==> src/rtl/conv_dnn_bridge_pkg.sv <==
// Shared types and sizing constants for the conv -> DNN bridge.
package conv_dnn_bridge_pkg;

  localparam int unsigned BIT_SIZE      = 32;
  localparam int unsigned NUM_PE        = 2;
  localparam int unsigned NUM_OF_K      = 4;
  localparam int unsigned DEPTH         = 8;
  localparam int unsigned READY_MARGIN  = 2;
  localparam int unsigned NUM_OF_IMAGES = 4;

  localparam int unsigned DATA_W = NUM_PE * BIT_SIZE;
  localparam int unsigned PTR_W  = $clog2(DEPTH);
  localparam int unsigned CNT_W  = $clog2(DEPTH + 1);
  localparam int unsigned IMG_W  = $clog2(NUM_OF_IMAGES + 1);
  localparam int unsigned BEAT_W = 16;

  // Lane 0 sits in the least significant BIT_SIZE bits.
  typedef logic [NUM_PE-1:0][BIT_SIZE-1:0] lanes_t;

  typedef struct packed {
    logic [NUM_OF_K-1:0] valid;
    lanes_t              lanes;
    logic                set_done;
  } entry_t;

  typedef enum logic {
    RUN   = 1'b0,
    DRAIN = 1'b1
  } state_t;

endpackage

==> src/rtl/bridge_fifo.sv <==
// Generic synchronous FIFO. Callers pass only legal wr_en/rd_en; the
// next-cycle head and occupancy are exported so the owner can register
// its outputs straight from the entry that will be at the head.
module bridge_fifo #(
  parameter type         entry_t = logic,
  parameter int unsigned Depth   = 8,
  localparam int unsigned PTR_W  = $clog2(Depth),
  localparam int unsigned CNT_W  = $clog2(Depth + 1)
) (
  input  logic             clk,
  input  logic             res_n,
  input  logic             wr_en,
  input  logic             rd_en,
  input  entry_t           wr_entry,
  output logic             full,
  output logic             empty,
  output logic [CNT_W-1:0] count,
  output entry_t           head_nxt_c,
  output logic             empty_nxt_c,
  output logic [CNT_W-1:0] count_nxt_c
);

  entry_t           mem [Depth];
  logic [PTR_W-1:0] wr_ptr;
  logic [PTR_W-1:0] rd_ptr;
  logic [PTR_W-1:0] rd_ptr_nxt;

  // Next occupancy, read pointer and head entry.
  always_comb begin
    count_nxt_c = count;
    rd_ptr_nxt  = rd_ptr;
    case ({wr_en, rd_en})
      2'b10:   count_nxt_c = count + CNT_W'(1);
      2'b01:   count_nxt_c = count - CNT_W'(1);
      default: count_nxt_c = count;
    endcase
    if (rd_en) rd_ptr_nxt = rd_ptr + PTR_W'(1);
    empty_nxt_c = (count_nxt_c == '0);
    // The incoming entry becomes head when nothing else remains after the pop.
    if (wr_en && ((count == '0) || ((count == CNT_W'(1)) && rd_en))) begin
      head_nxt_c = wr_entry;
    end else begin
      head_nxt_c = mem[rd_ptr_nxt];
    end
  end

  // Storage array; contents need no reset since count guards them.
  always_ff @(posedge clk) begin
    if (wr_en) mem[wr_ptr] <= wr_entry;
  end

  // Pointers, occupancy and registered status flags.
  always_ff @(posedge clk or negedge res_n) begin
    if (!res_n) begin
      wr_ptr <= '0;
      rd_ptr <= '0;
      count  <= '0;
      full   <= 1'b0;
      empty  <= 1'b1;
    end else begin
      if (wr_en) wr_ptr <= wr_ptr + PTR_W'(1);
      rd_ptr <= rd_ptr_nxt;
      count  <= count_nxt_c;
      full   <= (count_nxt_c == CNT_W'(Depth));
      empty  <= empty_nxt_c;
    end
  end

endmodule

==> src/rtl/conv_dnn_bridge.sv <==
// Elastic, frame-aware buffer between the conv output stage and the DNN
// input stage. Counts set-done markers leaving the buffer, pulses
// out_frame_done per completed frame and stops upstream until the buffer
// drains. Define CONV_DNN_BRIDGE_STATS_EN to enable the popped-beat counter.
module conv_dnn_bridge
  import conv_dnn_bridge_pkg::*;
(
  input  logic                       clk,
  input  logic                       res_n,
  input  logic [NUM_OF_K-1:0]        in_valid,
  input  logic [NUM_PE*BIT_SIZE-1:0] in_data,
  input  logic                       in_set_done,
  output logic                       out_ready,
  input  logic                       dn_ready,
  output logic [NUM_OF_K-1:0]        out_valid,
  output logic [NUM_PE*BIT_SIZE-1:0] out_data,
  output logic                       out_set_done,
  output logic                       out_frame_done,
  output logic                       out_overflow,
  output logic [BEAT_W-1:0]          out_beat_count
);

  logic             push_req_c;
  logic             pop_ok_c;
  logic             push_ok_c;
  logic             ovf_set_c;
  entry_t           wr_entry_c;
  entry_t           head_nxt_c;
  logic             fifo_full;
  logic             fifo_empty;
  logic             empty_nxt_c;
  logic [CNT_W-1:0] fifo_count;
  logic [CNT_W-1:0] count_nxt_c;

  state_t           state;
  state_t           state_nxt;
  logic [IMG_W-1:0] img_cnt;
  logic [IMG_W-1:0] img_cnt_nxt;
  logic             frame_done_nxt;
  logic             ready_nxt;

  // Handshake decode; a full buffer still takes a beat when it pops.
  always_comb begin
    push_req_c          = (|in_valid) | in_set_done;
    pop_ok_c            = !fifo_empty & dn_ready;
    push_ok_c           = push_req_c & (!fifo_full | pop_ok_c);
    ovf_set_c           = push_req_c & fifo_full & !pop_ok_c;
    wr_entry_c.valid    = in_valid;
    wr_entry_c.lanes    = lanes_t'(in_data);
    wr_entry_c.set_done = in_set_done;
  end

  bridge_fifo #(
    .entry_t (entry_t),
    .Depth   (DEPTH)
  ) u_fifo (
    .clk         (clk),
    .res_n       (res_n),
    .wr_en       (push_ok_c),
    .rd_en       (pop_ok_c),
    .wr_entry    (wr_entry_c),
    .full        (fifo_full),
    .empty       (fifo_empty),
    .count       (fifo_count),
    .head_nxt_c  (head_nxt_c),
    .empty_nxt_c (empty_nxt_c),
    .count_nxt_c (count_nxt_c)
  );

  // Frame tracking: out_set_done mirrors the head marker whenever non-empty.
  always_comb begin
    state_nxt      = state;
    img_cnt_nxt    = img_cnt;
    frame_done_nxt = 1'b0;
    if (pop_ok_c && out_set_done) begin
      if (img_cnt == IMG_W'(NUM_OF_IMAGES - 1)) begin
        img_cnt_nxt    = '0;
        frame_done_nxt = 1'b1;
        state_nxt      = DRAIN;
      end else begin
        img_cnt_nxt = img_cnt + IMG_W'(1);
      end
    end else if ((state == DRAIN) && (fifo_count == '0)) begin
      state_nxt = RUN;
    end
    ready_nxt = (state_nxt == RUN) && (count_nxt_c <= CNT_W'(DEPTH - READY_MARGIN));
  end

  // Frame state register.
  always_ff @(posedge clk or negedge res_n) begin
    if (!res_n) begin
      state   <= RUN;
      img_cnt <= '0;
    end else begin
      state   <= state_nxt;
      img_cnt <= img_cnt_nxt;
    end
  end

  // Registered outputs, loaded from the entry that will be at the head.
  always_ff @(posedge clk or negedge res_n) begin
    if (!res_n) begin
      out_valid      <= '0;
      out_data       <= '0;
      out_set_done   <= 1'b0;
      out_frame_done <= 1'b0;
      out_overflow   <= 1'b0;
      out_ready      <= 1'b0;
    end else begin
      out_valid      <= empty_nxt_c ? '0 : head_nxt_c.valid;
      out_set_done   <= !empty_nxt_c & head_nxt_c.set_done;
      if (!empty_nxt_c) out_data <= head_nxt_c.lanes;
      out_frame_done <= frame_done_nxt;
      out_overflow   <= out_overflow | ovf_set_c;
      out_ready      <= ready_nxt;
    end
  end

`ifdef CONV_DNN_BRIDGE_STATS_EN
  // Saturating count of popped entries.
  always_ff @(posedge clk or negedge res_n) begin
    if (!res_n) begin
      out_beat_count <= '0;
    end else if (pop_ok_c && (out_beat_count != {BEAT_W{1'b1}})) begin
      out_beat_count <= out_beat_count + BEAT_W'(1);
    end
  end
`else
  assign out_beat_count = '0;
`endif

endmodule
==> config.mk <==
export PLATFORM = asap7
export DESIGN_NAME = conv_dnn_bridge
export DESIGN_NICKNAME = d
export VERILOG_FILES = /design/src/rtl/conv_dnn_bridge_pkg.sv /design/src/rtl/bridge_fifo.sv /design/src/rtl/conv_dnn_bridge.sv
export SDC_FILE = /design/constraint.sdc
export NUM_CORES = 1
export LEC_CHECK = 0
export ABC_AREA = 1
export ABC_CLOCK_PERIOD_IN_PS = 390
export BUFFER_PORTS_ARGS = -buffer_cell BUFx2_ASAP7_75t_R
export CELL_PAD_IN_SITES_DETAIL_PLACEMENT = 2
export CELL_PAD_IN_SITES_GLOBAL_PLACEMENT = 2
export CORE_AREA = 1 1 50.9 26.2
export CORNER = BC
export CTS_BUF_LIST = BUFx16f_ASAP7_75t_R
export DETAILED_ROUTE_END_ITERATION = 16
export DIE_AREA = 0 0 51.9 27.2
export PLACE_DENSITY_LB_ADDON = 0.1
export SYNTH_ARGS = -nofsm -noshare
export SYNTH_HDL_FRONTEND = slang
export SYNTH_SLANG_ARGS = --single-unit
==> constraint.sdc <==
# times in ps, capacitances in fF
create_clock -name clk -period 390 [get_ports clk]
set_input_delay 78 -clock clk [delete_from_list [all_inputs] [get_ports clk]]
set_output_delay 78 -clock clk [all_outputs]
set_load 0.5 [all_outputs]
* Word-level counts from Yosys, hierarchy flattened
Memory sizes are Yosys's and may differ from the RTL's. Cells that the tools add are included.
Cells by class: add/sub/neg operators 5, equality and inequality tests 5, reduce and logical (&&, ||, !) cells 13, order comparisons 1, mux-type cells 12, bitwise gates (word level) 9
Operator list (number):
- two-way mux 69 bit | 1
- adder 3 x 1 -> 3 bit, second input constant | 3
- logical NOT 4 bit | 2
- case mux 4 bit (2 select lines) | 1
- two-way mux 1 bit | 7
- two-way mux 3 bit | 2
- AND 1 bit | 5
- logical AND 1 bit | 5
- adder 4 x 1 -> 4 bit, second input constant | 1
- equality test 4 x 1 -> 1 bit, second input constant | 1
- equality test 4 bit, second input constant | 1
- <= comparator 4 x 3 -> 1 bit, second input constant | 1
- logical NOT 1 bit | 4
- two-way mux 4 bit | 1
- OR reduction 4 bit | 1
- subtractor 4 x 1 -> 4 bit, second input constant | 1
- equality test 3 x 2 -> 1 bit, second input constant | 1
- OR 1 bit | 3
- equality test 2 x 1 -> 1 bit, second input constant | 1
- equality test 2 bit, second input constant | 1
- logical OR 1 bit | 1
- inverter 1 bit | 1
Storage, ports and cells: memories 1, output and inout port bits 88, memory bits (writable) 552, logic and storage cells 59, input bits 72, flip-flop bits (word level) 88
Memories:
- u_fifo.mem | depth 8, bits a word 69, rd ports 1, clocked after Yosys merged registers in 0, write ports 1, line bridge_fifo.sv:23 | entry_t mem [Depth];

* Longest topological paths before layout
Gate-level depths: netlist of run 1.
depth in word-level cells 9, gate-level depth with buffers 14, mapped depth without buffers 11

* By module
From an unflattened synthesis of run 1, not the netlist that was laid out.
Second synthesis, totals: cells, all modules 3761, area total of the unflattened synthesis 476.649 um^2
By module, submodules not included:
- bridge_fifo | instances 1, area each 426.392 um^2, cells an instance 3414, seq. area each 165.512 um^2
- conv_dnn_bridge | instances 1, area each 50.257 um^2, cells an instance 347, seq. area each 28.810 um^2

* Least setup slack after synthesis of run 1
OpenSTA, ideal clock, no wires.
path type input port to flip-flop, from in dn_ready, to reg out_data[31], stages on the path 12, path buffers 4, arrival 271.5 ps, slack 103.5 ps, setup time 15.0 ps, data required time 375.0 ps, cells stage by stage BUFx6f NAND2x2 NOR2x1 XOR2x2 BUFx2 BUFx3 BUFx3 OAI21x1 AND3x1 OAI21x1 OAI21x1 NAND2x2
Between the ends: word-level cells in the longest chain between the ends 6, elaborated cells between the ends (all ways) 13, classes of those cells 2 x eq/ne; 3 x mux; 3 x bitwise; 4 x reduce/logical; 1 x memory
RTL lines:
- start: declaration | line conv_dnn_bridge.sv:14 | input logic dn_ready,
- AND 1 bit (*) | line conv_dnn_bridge.sv:45 | pop_ok_c = !fifo_empty & dn_ready;
- OR 1 bit | line conv_dnn_bridge.sv:46 | push_ok_c = push_req_c & (!fifo_full | pop_ok_c);
- AND 1 bit | line conv_dnn_bridge.sv:46
- equality test 2 x 1 -> 1 bit or equality test 2 bit (tied branches) | line bridge_fifo.sv:32 | case ({wr_en, rd_en})
- case mux 4 bit (2 select lines) | line bridge_fifo.sv:32
- logical NOT 4 bit | line bridge_fifo.sv:38 | empty_nxt_c = (count_nxt_c == '0);
- end signal: assignment | line conv_dnn_bridge.sv:112 | if (!empty_nxt_c) out_data <= head_nxt_c.lanes;
- end: declaration | line conv_dnn_bridge.sv:16 | output logic [NUM_PE*BIT_SIZE-1:0] out_data,
Every way passes the cells marked *; elsewhere a longest branch is shown, timed or not. A chain may end at the register's enable or synchronous reset.

* Worst setup path in the final report of run 1
from reg u_fifo.empty, to mem u_fifo.mem[3][47] in the netlist's numbering
Between the ends: word-level cells in the longest chain between the ends 6
RTL lines:
- start: declaration | line bridge_fifo.sv:16 | output logic empty,
- start signal: assignment | line bridge_fifo.sv:65 | empty <= empty_nxt_c;
- logical NOT 1 bit | line conv_dnn_bridge.sv:45
- AND 1 bit | line conv_dnn_bridge.sv:45
- OR 1 bit | line conv_dnn_bridge.sv:46
- AND 1 bit | line conv_dnn_bridge.sv:46
- two-way mux 1 bit | line bridge_fifo.sv:49 | if (wr_en) mem[wr_ptr] <= wr_entry;
- two-way mux 1 bit (implied by the code) | line bridge_fifo.sv:49
- end: declaration | line bridge_fifo.sv:23
No other way between the ends.

==> results.py, run 1 <==
metrics = {
    "sta": {
        "clock-skew-final_ps": 9.94,
        "finalSetupTns_ps": 0,
        "finalSetupViolCount": 0,
        "post-route-worst-setup-slack_ps": 61.0,
        "max_clock_freq_mhz": 3040,
        "worst_pin_slew_ps": 167,
        "grt_setup_unrepaired": "no",
        "timing.final.max_slew_violations": 0,
        "layout_min_cycle_time_ps": 329,
        "period_share": 0.844,
        "max-slew-margin-rel": 0.477,
        "worst_hold_slack_ps": 24.4,
        "hold_viol_final": 0,
    },
    "critical_path": {
        "rr_startpoint": "u_fifo.empty",
        "nature_of_the_critical_path_startpoint": "flop",
        "reg2reg_setup_slack_ps": 61,
        "critical_path.reg2reg.endpoint": "u_fifo.mem[3][47]",
        "cp_data_required_time_ps": 450,
        "timing.critical_path.slowest_cell_delay_ps": 67,
        "setup.worst_path.end_class": "flop",
        "cp_cell_instances": "AOI21x1, INVx2, OAI21x1, NOR2x1, NAND2x2, BUFx6f, BUFx3, NAND2x1, OA21x2",
        "worstPathMaxFanout": 43,
        "critical_path_arrival_ps": 389,
        "timing.critical_path.slowest_stage_cell": "DFFASRHQNx1_ASAP7_75t_R",
        "critical_setup_path_kind": "flop to flop",
        "reg2reg_depth": 9,
    },
    "clock_tree": {
        "post_cts.resized_instances": 0,
        "path_clk_slew_ps": 16,
        "cts.root.buffer_cell": "BUFx16f_ASAP7_75t_R",
        "cts_htree_levels": 1,
        "cts_inserted_buffers": 31,
        "clock_path_buffers": 3,
        "post-cts-setup-buffer-count": 0,
        "clk_latency_ps": 73,
        "cts_sinks": 640,
        "cts_tree": "built",
        "number_of_hold_buffers_added_after_cts": 0,
    },
    "floorplan": {
        "floorplan.core_area_mm2": 0.00125,
        "fp.dieH_um": 27.2,
        "starting_utilization_of_the_core_area": 0.396,
        "die_w_um": 51.9,
        "row_count": 93,
        "dieArea_mm2": 0.00141,
        "io_pins": 160,
    },
    "final_layout": {
        "fillerInstances": 7267,
        "most_frequent_cells_in_the_layout": "NAND2x1_ASAP7_75t_R (669), DFFHQNx1_ASAP7_75t_R (552), OA21x2_ASAP7_75t_R (477), AOI21x1_ASAP7_75t_R (443), OAI21x1_ASAP7_75t_R (368)",
        "regArea_um2": 194,
        "finalNetCount": 3895,
        "finalNonFillerCells": 4081,
        "n_antenna_cell": 0,
        "multiInputGateArea_um2": 263,
        "layout.cells.most_common": "NAND2x1_ASAP7_75t_R",
        "post_route_cells_drive_above_1_share": 0.245,
        "area_growth_syn_to_layout_pct": 5.42,
    },
    "drt": {
        "final_antenna_net_count": 0,
        "route.m3.wl_mm": 6.15,
        "drt_drc_violations_left": 0,
        "iteration_count_of_the_initial_detailed_routing_pass": 4,
        "m2_wl_mm": 6.00,
        "routed_length_per_placed_instance_um": 3.19,
        "via_count": 33421,
        "vias_per_cell": 8.19,
        "wl_m4_um": 620,
        "wirelength_mm": 13.0,
        "drt_iter0_drc": 364,
    },
    "worst_hold_path": {
        "holdCritPathClass": "input port to async pin",
    },
    "yosys": {
        "synth_seq_area_share": 0.392,
        "synth_largest_type_area_fraction": 0.325,
        "ys_types": 31,
        "synth-async-reset-ratio": 0.138,
        "average_cell_area_after_synthesis_um2": 0.133,
        "synth.area.top_cells": "DFFHQNx1_ASAP7_75t_R (33%), NAND2x1_ASAP7_75t_R (12%), AOI21x1_ASAP7_75t_R (10%)",
        "synth.ff_latch_count": 640,
        "ys_dominant_reg_cell": "DFFHQNx1_ASAP7_75t_R",
        "post_synth_inst_count": 3732,
        "yosys.area.top_type": "DFFHQNx1_ASAP7_75t_R",
        "post_synth_instance_area_um2": 495,
        "yosysWarningCount": 1,
    },
    "placement": {
        "port_buffers": 143,
        "routabilityCongestion": 0.556,
        "place_ws_ps": 29.5,
        "placed_cells": 4023,
        "place.detailed.hpwl_mm": 8.70,
    },
    "global_routing": {
        "grt_first_pass_wirelength_mm": 19.4,
        "grt_util_all_layers": 0.109,
        "aggregate_global_routing_overflow": 0,
        "pin_count_of_the_biggest_net_entering_global_routing": 83,
        "first_global_vias": 32197,
    },
    "outcome": {
        "outcome": "completed",
    },
    "run": {
        "maxCapViolations": 0,
    },
}
==> per-layer routing <==
layer	vias to the layer above	GRT usage	part of all wire
M1	12305	-	-
M2	19796	0.283	0.46
M3	1126	0.220	0.47
M4	194	0.0151	0.048
M5	0	0.0117	0.018
M6	0	0	0
M7	-	0	0
==> kinds of logic after synthesis <==
group,after synthesis,share of synthesized area
buffers and inverters,577,0.0772
AOI/OAI and AO/OA,1450,0.324
other,2,0.000177
and+or+nand+nor,1051,0.202
DFF,640,0.392
xor gates and xnor gates,12,0.00389
==> registers in the layout, indices dropped and copies added, names as in the netlist, 3 cells and up <==
signal / count
u_fifo.mem: 552
out_data: 64
u_fifo.count: 4
out_valid: 4
u_fifo.rd_ptr: 3
img_cnt: 3
u_fifo.wr_ptr: 3
==> stage by stage <==
step           area [um2]   util
2_1_floorplan         500      -
3_3_place_gp          509  0.407
3_5_place_dp          509  0.407
4_1_cts               522  0.417
5_1_grt               522  0.417
6_report              522  0.417
==> critical path, delay by kind of cell (launching register included) <==
family | cells | cell delay (ps)
and+or+nand+nor | 3 | 73
buffers and inverters | 3 | 72
DFF | 1 | 67
AOI/OAI and AO/OA | 3 | 68
==> cells in the mapped netlist (6+ instances only) <==
| cell type | instances |
|---|---|
| NAND2x1_ASAP7_75t_R | 681 |
| DFFHQNx1_ASAP7_75t_R | 552 |
| OA21x2_ASAP7_75t_R | 477 |
| AOI21x1_ASAP7_75t_R | 443 |
| OAI21x1_ASAP7_75t_R | 368 |
| BUFx2_ASAP7_75t_R | 307 |
| INVx1_ASAP7_75t_R | 213 |
| NOR2x1_ASAP7_75t_R | 209 |
| AO21x1_ASAP7_75t_R | 125 |
| DFFASRHQNx1_ASAP7_75t_R | 88 |
| NAND3x1_ASAP7_75t_R | 61 |
| AOI211x1_ASAP7_75t_R | 36 |
| AND2x2_ASAP7_75t_R | 34 |
| AND3x1_ASAP7_75t_R | 33 |
| BUFx3_ASAP7_75t_R | 31 |
| NAND2x2_ASAP7_75t_R | 13 |
| NAND3x2_ASAP7_75t_R | 10 |
| XOR2x2_ASAP7_75t_R | 10 |
| BUFx6f_ASAP7_75t_R | 9 |
| BUFx12f_ASAP7_75t_R | 6 |
| INVx2_ASAP7_75t_R | 6 |
==> cell type report <==
class | count | area share
inverters | 219 | 0.0186
clock buffers | 36 | 0.0221
clock inverters | 22 | 0.00288
tie cells | 104 | 0.00871
multi-input cells | 2513 | 0.505
well taps | 233 | 0.0130
repair buffers | 314 | 0.0578
flip-flops and latches | 640 | 0.372
==> how the worst max path moves through the flow <==
stage / cells past startpoint / slack, ps / from / to
2_1_floorplan: 12 / 104 / dn_ready / out_data[31]
3_5_place_dp: 9 / 29 / in_valid[3] / u_fifo.mem[3][47]
6_report: 9 / 61 / u_fifo.empty / u_fifo.mem[3][47]
4_1_cts: 10 / 71 / u_fifo.empty / out_data[37]
5_1_grt: 9 / 49 / u_fifo.empty / u_fifo.mem[3][43]
3_3_place_gp: 9 / 33 / in_valid[3] / u_fifo.mem[3][47]
Power of run 1 is left out: the tool's default activity adds up to more than one toggle a clock period on the data nets, which glitch-free logic cannot reach.
==> run 2, diff against run 1 <==
ABC_CLOCK_PERIOD_IN_PS = 290   (was 390)
CORE_AREA = 1 1 52.2 26.9   (was 1 1 50.9 26.2)
DIE_AREA = 0 0 53.2 27.9   (was 0 0 51.9 27.2)
clock period = 290 ps   (was 390 ps; I/O delays follow)
==> run 2 against run 1 <==
Clock skew is 2.0 ps lower. Sequential share of layout area is 1.6 points lower. Final cell count grew 5.6%. Critical endpoint is now out_data[7]. Critical path depth up 2. Worst setup slack got worse by 52 ps. Via count grew 2.5%. Wire length increased by 4.3%. Non-clock buffer count up 170. Global-route usage is essentially flat.
==> results.py, run 2 (same netlist as run 1, synthesis figures left out) <==
metrics = {
    "clock_tree": {
        "clk_latency_ps": 68,
        "cts_sinks": 640,
        "clock_path_buffers": 3,
        "cts.root.buffer_cell": "BUFx16f_ASAP7_75t_R",
        "cts_inserted_buffers": 35,
        "cts_htree_levels": 2,
        "cts_tree": "built",
        "post_cts.resized_instances": 0,
        "path_clk_slew_ps": 16,
    },
    "final_layout": {
        "finalNetCount": 4069,
        "area_growth_syn_to_layout_pct": 10.1,
        "largest_register_ffs": 552,
        "post_route_cells_drive_above_1_share": 0.277,
        "finalNonFillerCells": 4308,
        "fillerInstances": 7609,
        "most_frequent_cells_in_the_layout": "NAND2x1_ASAP7_75t_R (669), DFFHQNx1_ASAP7_75t_R (552), OA21x2_ASAP7_75t_R (477), AOI21x1_ASAP7_75t_R (443), OAI21x1_ASAP7_75t_R (368)",
        "n_antenna_cell": 0,
        "multiInputGateArea_um2": 263,
        "regArea_um2": 194,
        "reg.largest.list": "u_fifo.mem: 552 flops, out_data: 64 flops",
        "layout.cells.most_common": "NAND2x1_ASAP7_75t_R",
        "max_flop_register": "u_fifo.mem",
    },
    "floorplan": {
        "starting_utilization_of_the_core_area": 0.377,
        "row_count": 95,
        "die_w_um": 53.2,
        "dieArea_mm2": 0.00148,
        "io_pins": 160,
        "floorplan.core_area_mm2": 0.00131,
        "fp.dieH_um": 27.9,
    },
    "drt": {
        "final_antenna_net_count": 0,
        "vias_per_cell": 7.95,
        "routed_length_per_placed_instance_um": 3.15,
        "drt_iter0_drc": 533,
        "wirelength_mm": 13.6,
        "iteration_count_of_the_initial_detailed_routing_pass": 4,
        "via_count": 34261,
        "drt_drc_violations_left": 0,
    },
    "global_routing": {
        "gr-max-usage-layer": "M2",
        "pin_count_of_the_biggest_net_entering_global_routing": 58,
        "aggregate_global_routing_overflow": 0,
        "grt_first_pass_wirelength_mm": 20.2,
        "global_route.usage.m2": 0.296,
        "m3_track_demand_over_resource_in_global_routing": 0.206,
        "grt_util_all_layers": 0.109,
        "groute.layer.m4.usage": 0.0165,
        "first_global_vias": 32876,
    },
    "sta": {
        "worst_pin_slew_ps": 125,
        "period_share": 0.968,
        "timing.final.max_slew_violations": 0,
        "finalSetupViolCount": 0,
        "hold_viol_final": 0,
        "clock-skew-final_ps": 7.95,
        "layout_min_cycle_time_ps": 281,
        "post-route-worst-setup-slack_ps": 9.40,
        "max-slew-margin-rel": 0.610,
        "max_clock_freq_mhz": 3560,
    },
    "placement": {
        "place.detailed.hpwl_mm": 10.0,
        "port_buffers": 143,
        "placed_cells": 4234,
        "place_ws_ps": -5.11,
        "routabilityCongestion": 0.566,
    },
    "critical_path": {
        "critical_setup_path_kind": "flop to flop",
        "critPathLaunch": "u_fifo.empty",
        "worstPathMaxFanout": 8,
        "nature_of_the_critical_path_startpoint": "flop",
        "cp_data_required_time_ps": 339,
        "rr_startpoint": "u_fifo.empty",
        "critical_path_arrival_ps": 329,
        "setup.worst_path.end_class": "flop",
    },
    "run": {
        "maxCapViolations": 0,
    },
    "outcome": {
        "outcome": "completed",
    },
    "worst_hold_path": {
        "worst_hold_startpoint": "in_data[48]",
        "holdCritPathClass": "input port to flop",
    },
}
[run 2: layer usage]
| layer | wire length, um | part of all wire | vias to the layer above |
|---|---|---|---|
| M1 | - | - | 12650 |
| M2 | 6570 | 0.48 | 20316 |
| M3 | 6080 | 0.45 | 1084 |
| M4 | 656 | 0.048 | 211 |
| M5 | 263 | 0.019 | 0 |
| M6 | 0 | 0 | 0 |
| M7 | 0 | 0 | - |
[run 2: cell type report]
cell class,instances,share of cell area
clock inverters,24,0.00273
multi-input cells,2513,0.483
well taps,287,0.0154
clock buffers,37,0.0218
tie cells,104,0.00835
repair buffers,484,0.0943
flip-flops and latches,640,0.356
inverters,219,0.0178
[run 2: path summary, 6_finish.rpt]
kind                                endpoint  slack, ps  cells past startpoint
max in group asynchronous       u_fifo.empty        209                      3
max reg2reg                      out_data[7]          9                     11
max                              out_data[7]          9                     11
min reg2reg                       img_cnt[2]         40                      1
min in group asynchronous       out_valid[3]         21                      3
min                        u_fifo.mem[5][49]         14                      2
[run 2: metrics by stage]
stage / setup TNS, ps / instance area, um2 / util / hold slack, ps
6_report: 0 / 545 / 0.416 / 13.6
5_1_grt: -12.6 / 545 / 0.416 / 8.01
4_1_cts: 0 / 545 / 0.415 / 0.201
3_5_place_dp: -137 / 531 / 0.405 / 40.7
3_3_place_gp: -39.3 / 531 / 0.405 / 38.9
2_1_floorplan: 0 / 500 / - / 32.2
[run 2: timing repair]
action                                  CTS  global route
endpoints found under the setup margin    0            21
endpoints found under the hold margin    19             0
setup buffers                             0             5
hold buffers                              8             0
[run 2: worst max-delay path, stage by stage, from the launching register on]
cell,delay (ps)
DFFASRHQNx1_ASAP7_75t_R,45
BUFx3_ASAP7_75t_R,23
AND2x4_ASAP7_75t_R,22
NAND3x1_ASAP7_75t_R,30
NOR2x1_ASAP7_75t_R,16
AOI21x1_ASAP7_75t_R,17
NAND2x2_ASAP7_75t_R,14
NOR3x2_ASAP7_75t_R,13
BUFx6f_ASAP7_75t_R,16
BUFx6f_ASAP7_75t_R,25
NAND3x1_ASAP7_75t_R,10
NAND2x1_ASAP7_75t_R,9
Power of run 2 is left out for the same reason.
==> run 3, diff against run 2 <==
PLACE_DENSITY_LB_ADDON = 0.05   (was 0.1)
==> run 3 against run 2 <==
Worst setup slack worse by 6.6 ps. Clock skew is 1.2 ps higher. Cell area shrank 0.22%. Critical endpoint is now out_data[28]. Clock-buffer cell count is the same. Final cell count down 0.39%. Critical path depth unchanged. Via count is 1.7% higher. First-iteration DRC count shrank 23%.
==> results.py, run 3 (same netlist as run 1, synthesis figures left out) <==
metrics = {
    "sta": {
        "post-route-worst-setup-slack_ps": 2.77,
        "layout_min_cycle_time_ps": 287,
        "max_clock_freq_mhz": 3480,
        "hold_viol_final": 0,
        "max-slew-margin-rel": 0.544,
        "clock-skew-final_ps": 9.14,
        "period_share": 0.990,
        "worst_pin_slew_ps": 146,
        "finalSetupViolCount": 0,
        "timing.final.max_slew_violations": 0,
        "grt_setup_unrepaired": "yes",
    },
    "floorplan": {
        "io_pins": 160,
        "fp.dieH_um": 27.9,
        "floorplan.core_area_mm2": 0.00131,
        "dieArea_mm2": 0.00148,
        "row_count": 95,
        "die_w_um": 53.2,
        "starting_utilization_of_the_core_area": 0.377,
    },
    "drt": {
        "drt_iter0_drc": 408,
        "wirelength_mm": 14.2,
        "route.m3.wl_mm": 6.27,
        "via_count": 34860,
        "wl_m4_um": 807,
        "vias_per_cell": 8.12,
        "m2_wl_mm": 6.90,
        "iteration_count_of_the_initial_detailed_routing_pass": 4,
        "routed_length_per_placed_instance_um": 3.32,
        "drt_drc_violations_left": 0,
        "final_antenna_net_count": 0,
    },
    "worst_hold_path": {
        "holdCritPathClass": "input port to flop",
    },
    "critical_path": {
        "setup.worst_path.end_class": "flop",
        "worstPathMaxFanout": 24,
        "nature_of_the_critical_path_startpoint": "flop",
        "cp_data_required_time_ps": 342,
        "critical_path_arrival_ps": 339,
        "critical_setup_path_kind": "flop to flop",
    },
    "clock_tree": {
        "clock_path_buffers": 3,
        "cts_sinks": 640,
        "clk_latency_ps": 68,
        "cts_tree": "built",
        "cts_htree_levels": 2,
        "cts_inserted_buffers": 34,
        "path_clk_slew_ps": 19,
        "cts.root.buffer_cell": "BUFx16f_ASAP7_75t_R",
    },
    "final_layout": {
        "max_flop_register": "u_fifo.mem",
        "area_growth_syn_to_layout_pct": 9.85,
        "layout.cells.most_common": "NAND2x1_ASAP7_75t_R",
        "reg.largest.list": "u_fifo.mem: 552 flops, out_data: 64 flops",
        "largest_register_ffs": 552,
        "finalNetCount": 4050,
        "n_antenna_cell": 0,
        "post_route_cells_drive_above_1_share": 0.275,
        "fillerInstances": 7528,
        "most_frequent_cells_in_the_layout": "NAND2x1_ASAP7_75t_R (669), DFFHQNx1_ASAP7_75t_R (552), OA21x2_ASAP7_75t_R (477), AOI21x1_ASAP7_75t_R (443), OAI21x1_ASAP7_75t_R (368)",
    },
    "placement": {
        "routabilityCongestion": 0.567,
        "place_ws_ps": -9.64,
        "place.detailed.hpwl_mm": 10.2,
        "port_buffers": 143,
    },
    "global_routing": {
        "aggregate_global_routing_overflow": 0,
        "pin_count_of_the_biggest_net_entering_global_routing": 49,
        "grt_first_pass_wirelength_mm": 20.7,
        "first_global_vias": 32598,
        "grt_util_all_layers": 0.113,
    },
    "outcome": {
        "outcome": "completed",
    },
    "run": {
        "maxCapViolations": 0,
    },
}
[run 3: cell count changes in the layout (fill, tap and decap cells not counted), moves of 2 or more]
cell,before,now
BUFx6f_ASAP7_75t_R,181,147
BUFx24_ASAP7_75t_R,2,6
BUFx3_ASAP7_75t_R,150,165
INVx2_ASAP7_75t_R,17,22
INVx3_ASAP7_75t_R,4,6
BUFx2_ASAP7_75t_R,151,144
INVx1_ASAP7_75t_R,219,214
BUFx8_ASAP7_75t_R,0,2
BUFx16f_ASAP7_75t_R,37,39
[run 3: layout make-up]
cell class                      instances  area, um2  share of cell area
Tie cell                              104       4.55             0.00836
Multi-Input combinational cell       2513        264               0.484
Inverter                              219       9.72              0.0179
Clock inverter                         25       1.57             0.00290
Tap cell                              287       8.37              0.0154
Clock buffer                           37       11.9              0.0218
Sequential cell                       640        194               0.357
Timing Repair Buffer                  466       50.0              0.0919
[run 3: repair_timing]
item / in CTS / in global routing
setup buffers: 0 / 14
setup endpoints to repair: 0 / 37
hold buffers: 1 / 0
resized for setup: 0 / 8
hold endpoints to repair: 7 / 0
[run 3: stage by stage]
stage / area (um2) / util / instances / hold slack, ps / TNS (ps)
6_report: 544 / 0.415 / 4291 / 13.3 / 0
5_1_grt: 544 / 0.415 / 4291 / 7.57 / -10.1
4_1_cts: 542 / 0.413 / 4275 / 0.543 / 0
3_5_place_dp: 528 / 0.403 / 4212 / 40.0 / -67.1
3_3_place_gp: 528 / 0.403 / 4212 / 38.8 / -11.7
2_1_floorplan: 500 / - / 3834 / 32.2 / 0
[run 3: final timing paths]
path / end / slack [ps] / from / cells after the start
hold / removal: u_fifo.mem[5][18] / 13 / in_data[17] / 2
max in group asynchronous: out_data[50] / 185 / res_n / 3
setup reg to reg: out_data[28] / 3 / u_fifo.empty / 11
hold reg to reg: img_cnt[2] / 41 / img_cnt[2] / 1
setup / recovery: out_data[28] / 3 / u_fifo.empty / 11
min in group asynchronous: out_frame_done / 15 / res_n / 2
[run 3: worst max-delay path, cell delays in order (launching register included)]
cell and delay, ps:
DFFASRHQNx1_ASAP7_75t_R 51, BUFx3_ASAP7_75t_R 18, AOI21x1_ASAP7_75t_R 13, INVx2_ASAP7_75t_R 8, OAI21x1_ASAP7_75t_R 13, BUFx3_ASAP7_75t_R 23
NOR2x2_ASAP7_75t_R 15, BUFx6f_ASAP7_75t_R 19, AND2x2_ASAP7_75t_R 36, AOI21x1_ASAP7_75t_R 12, OAI21x1_ASAP7_75t_R 14, NAND2x2_ASAP7_75t_R 11
[run 3: metal layers]
metal | GRT usage | share of wire | vias to the layer above
M7 | 0 | 0 | -
M6 | 0 | 0 | 0
M5 | 0.0134 | 0.017 | 0
M4 | 0.0200 | 0.057 | 195
M3 | 0.213 | 0.44 | 1292
M2 | 0.306 | 0.48 | 20758
M1 | - | - | 12615
Power of run 3 is left out for the same reason.
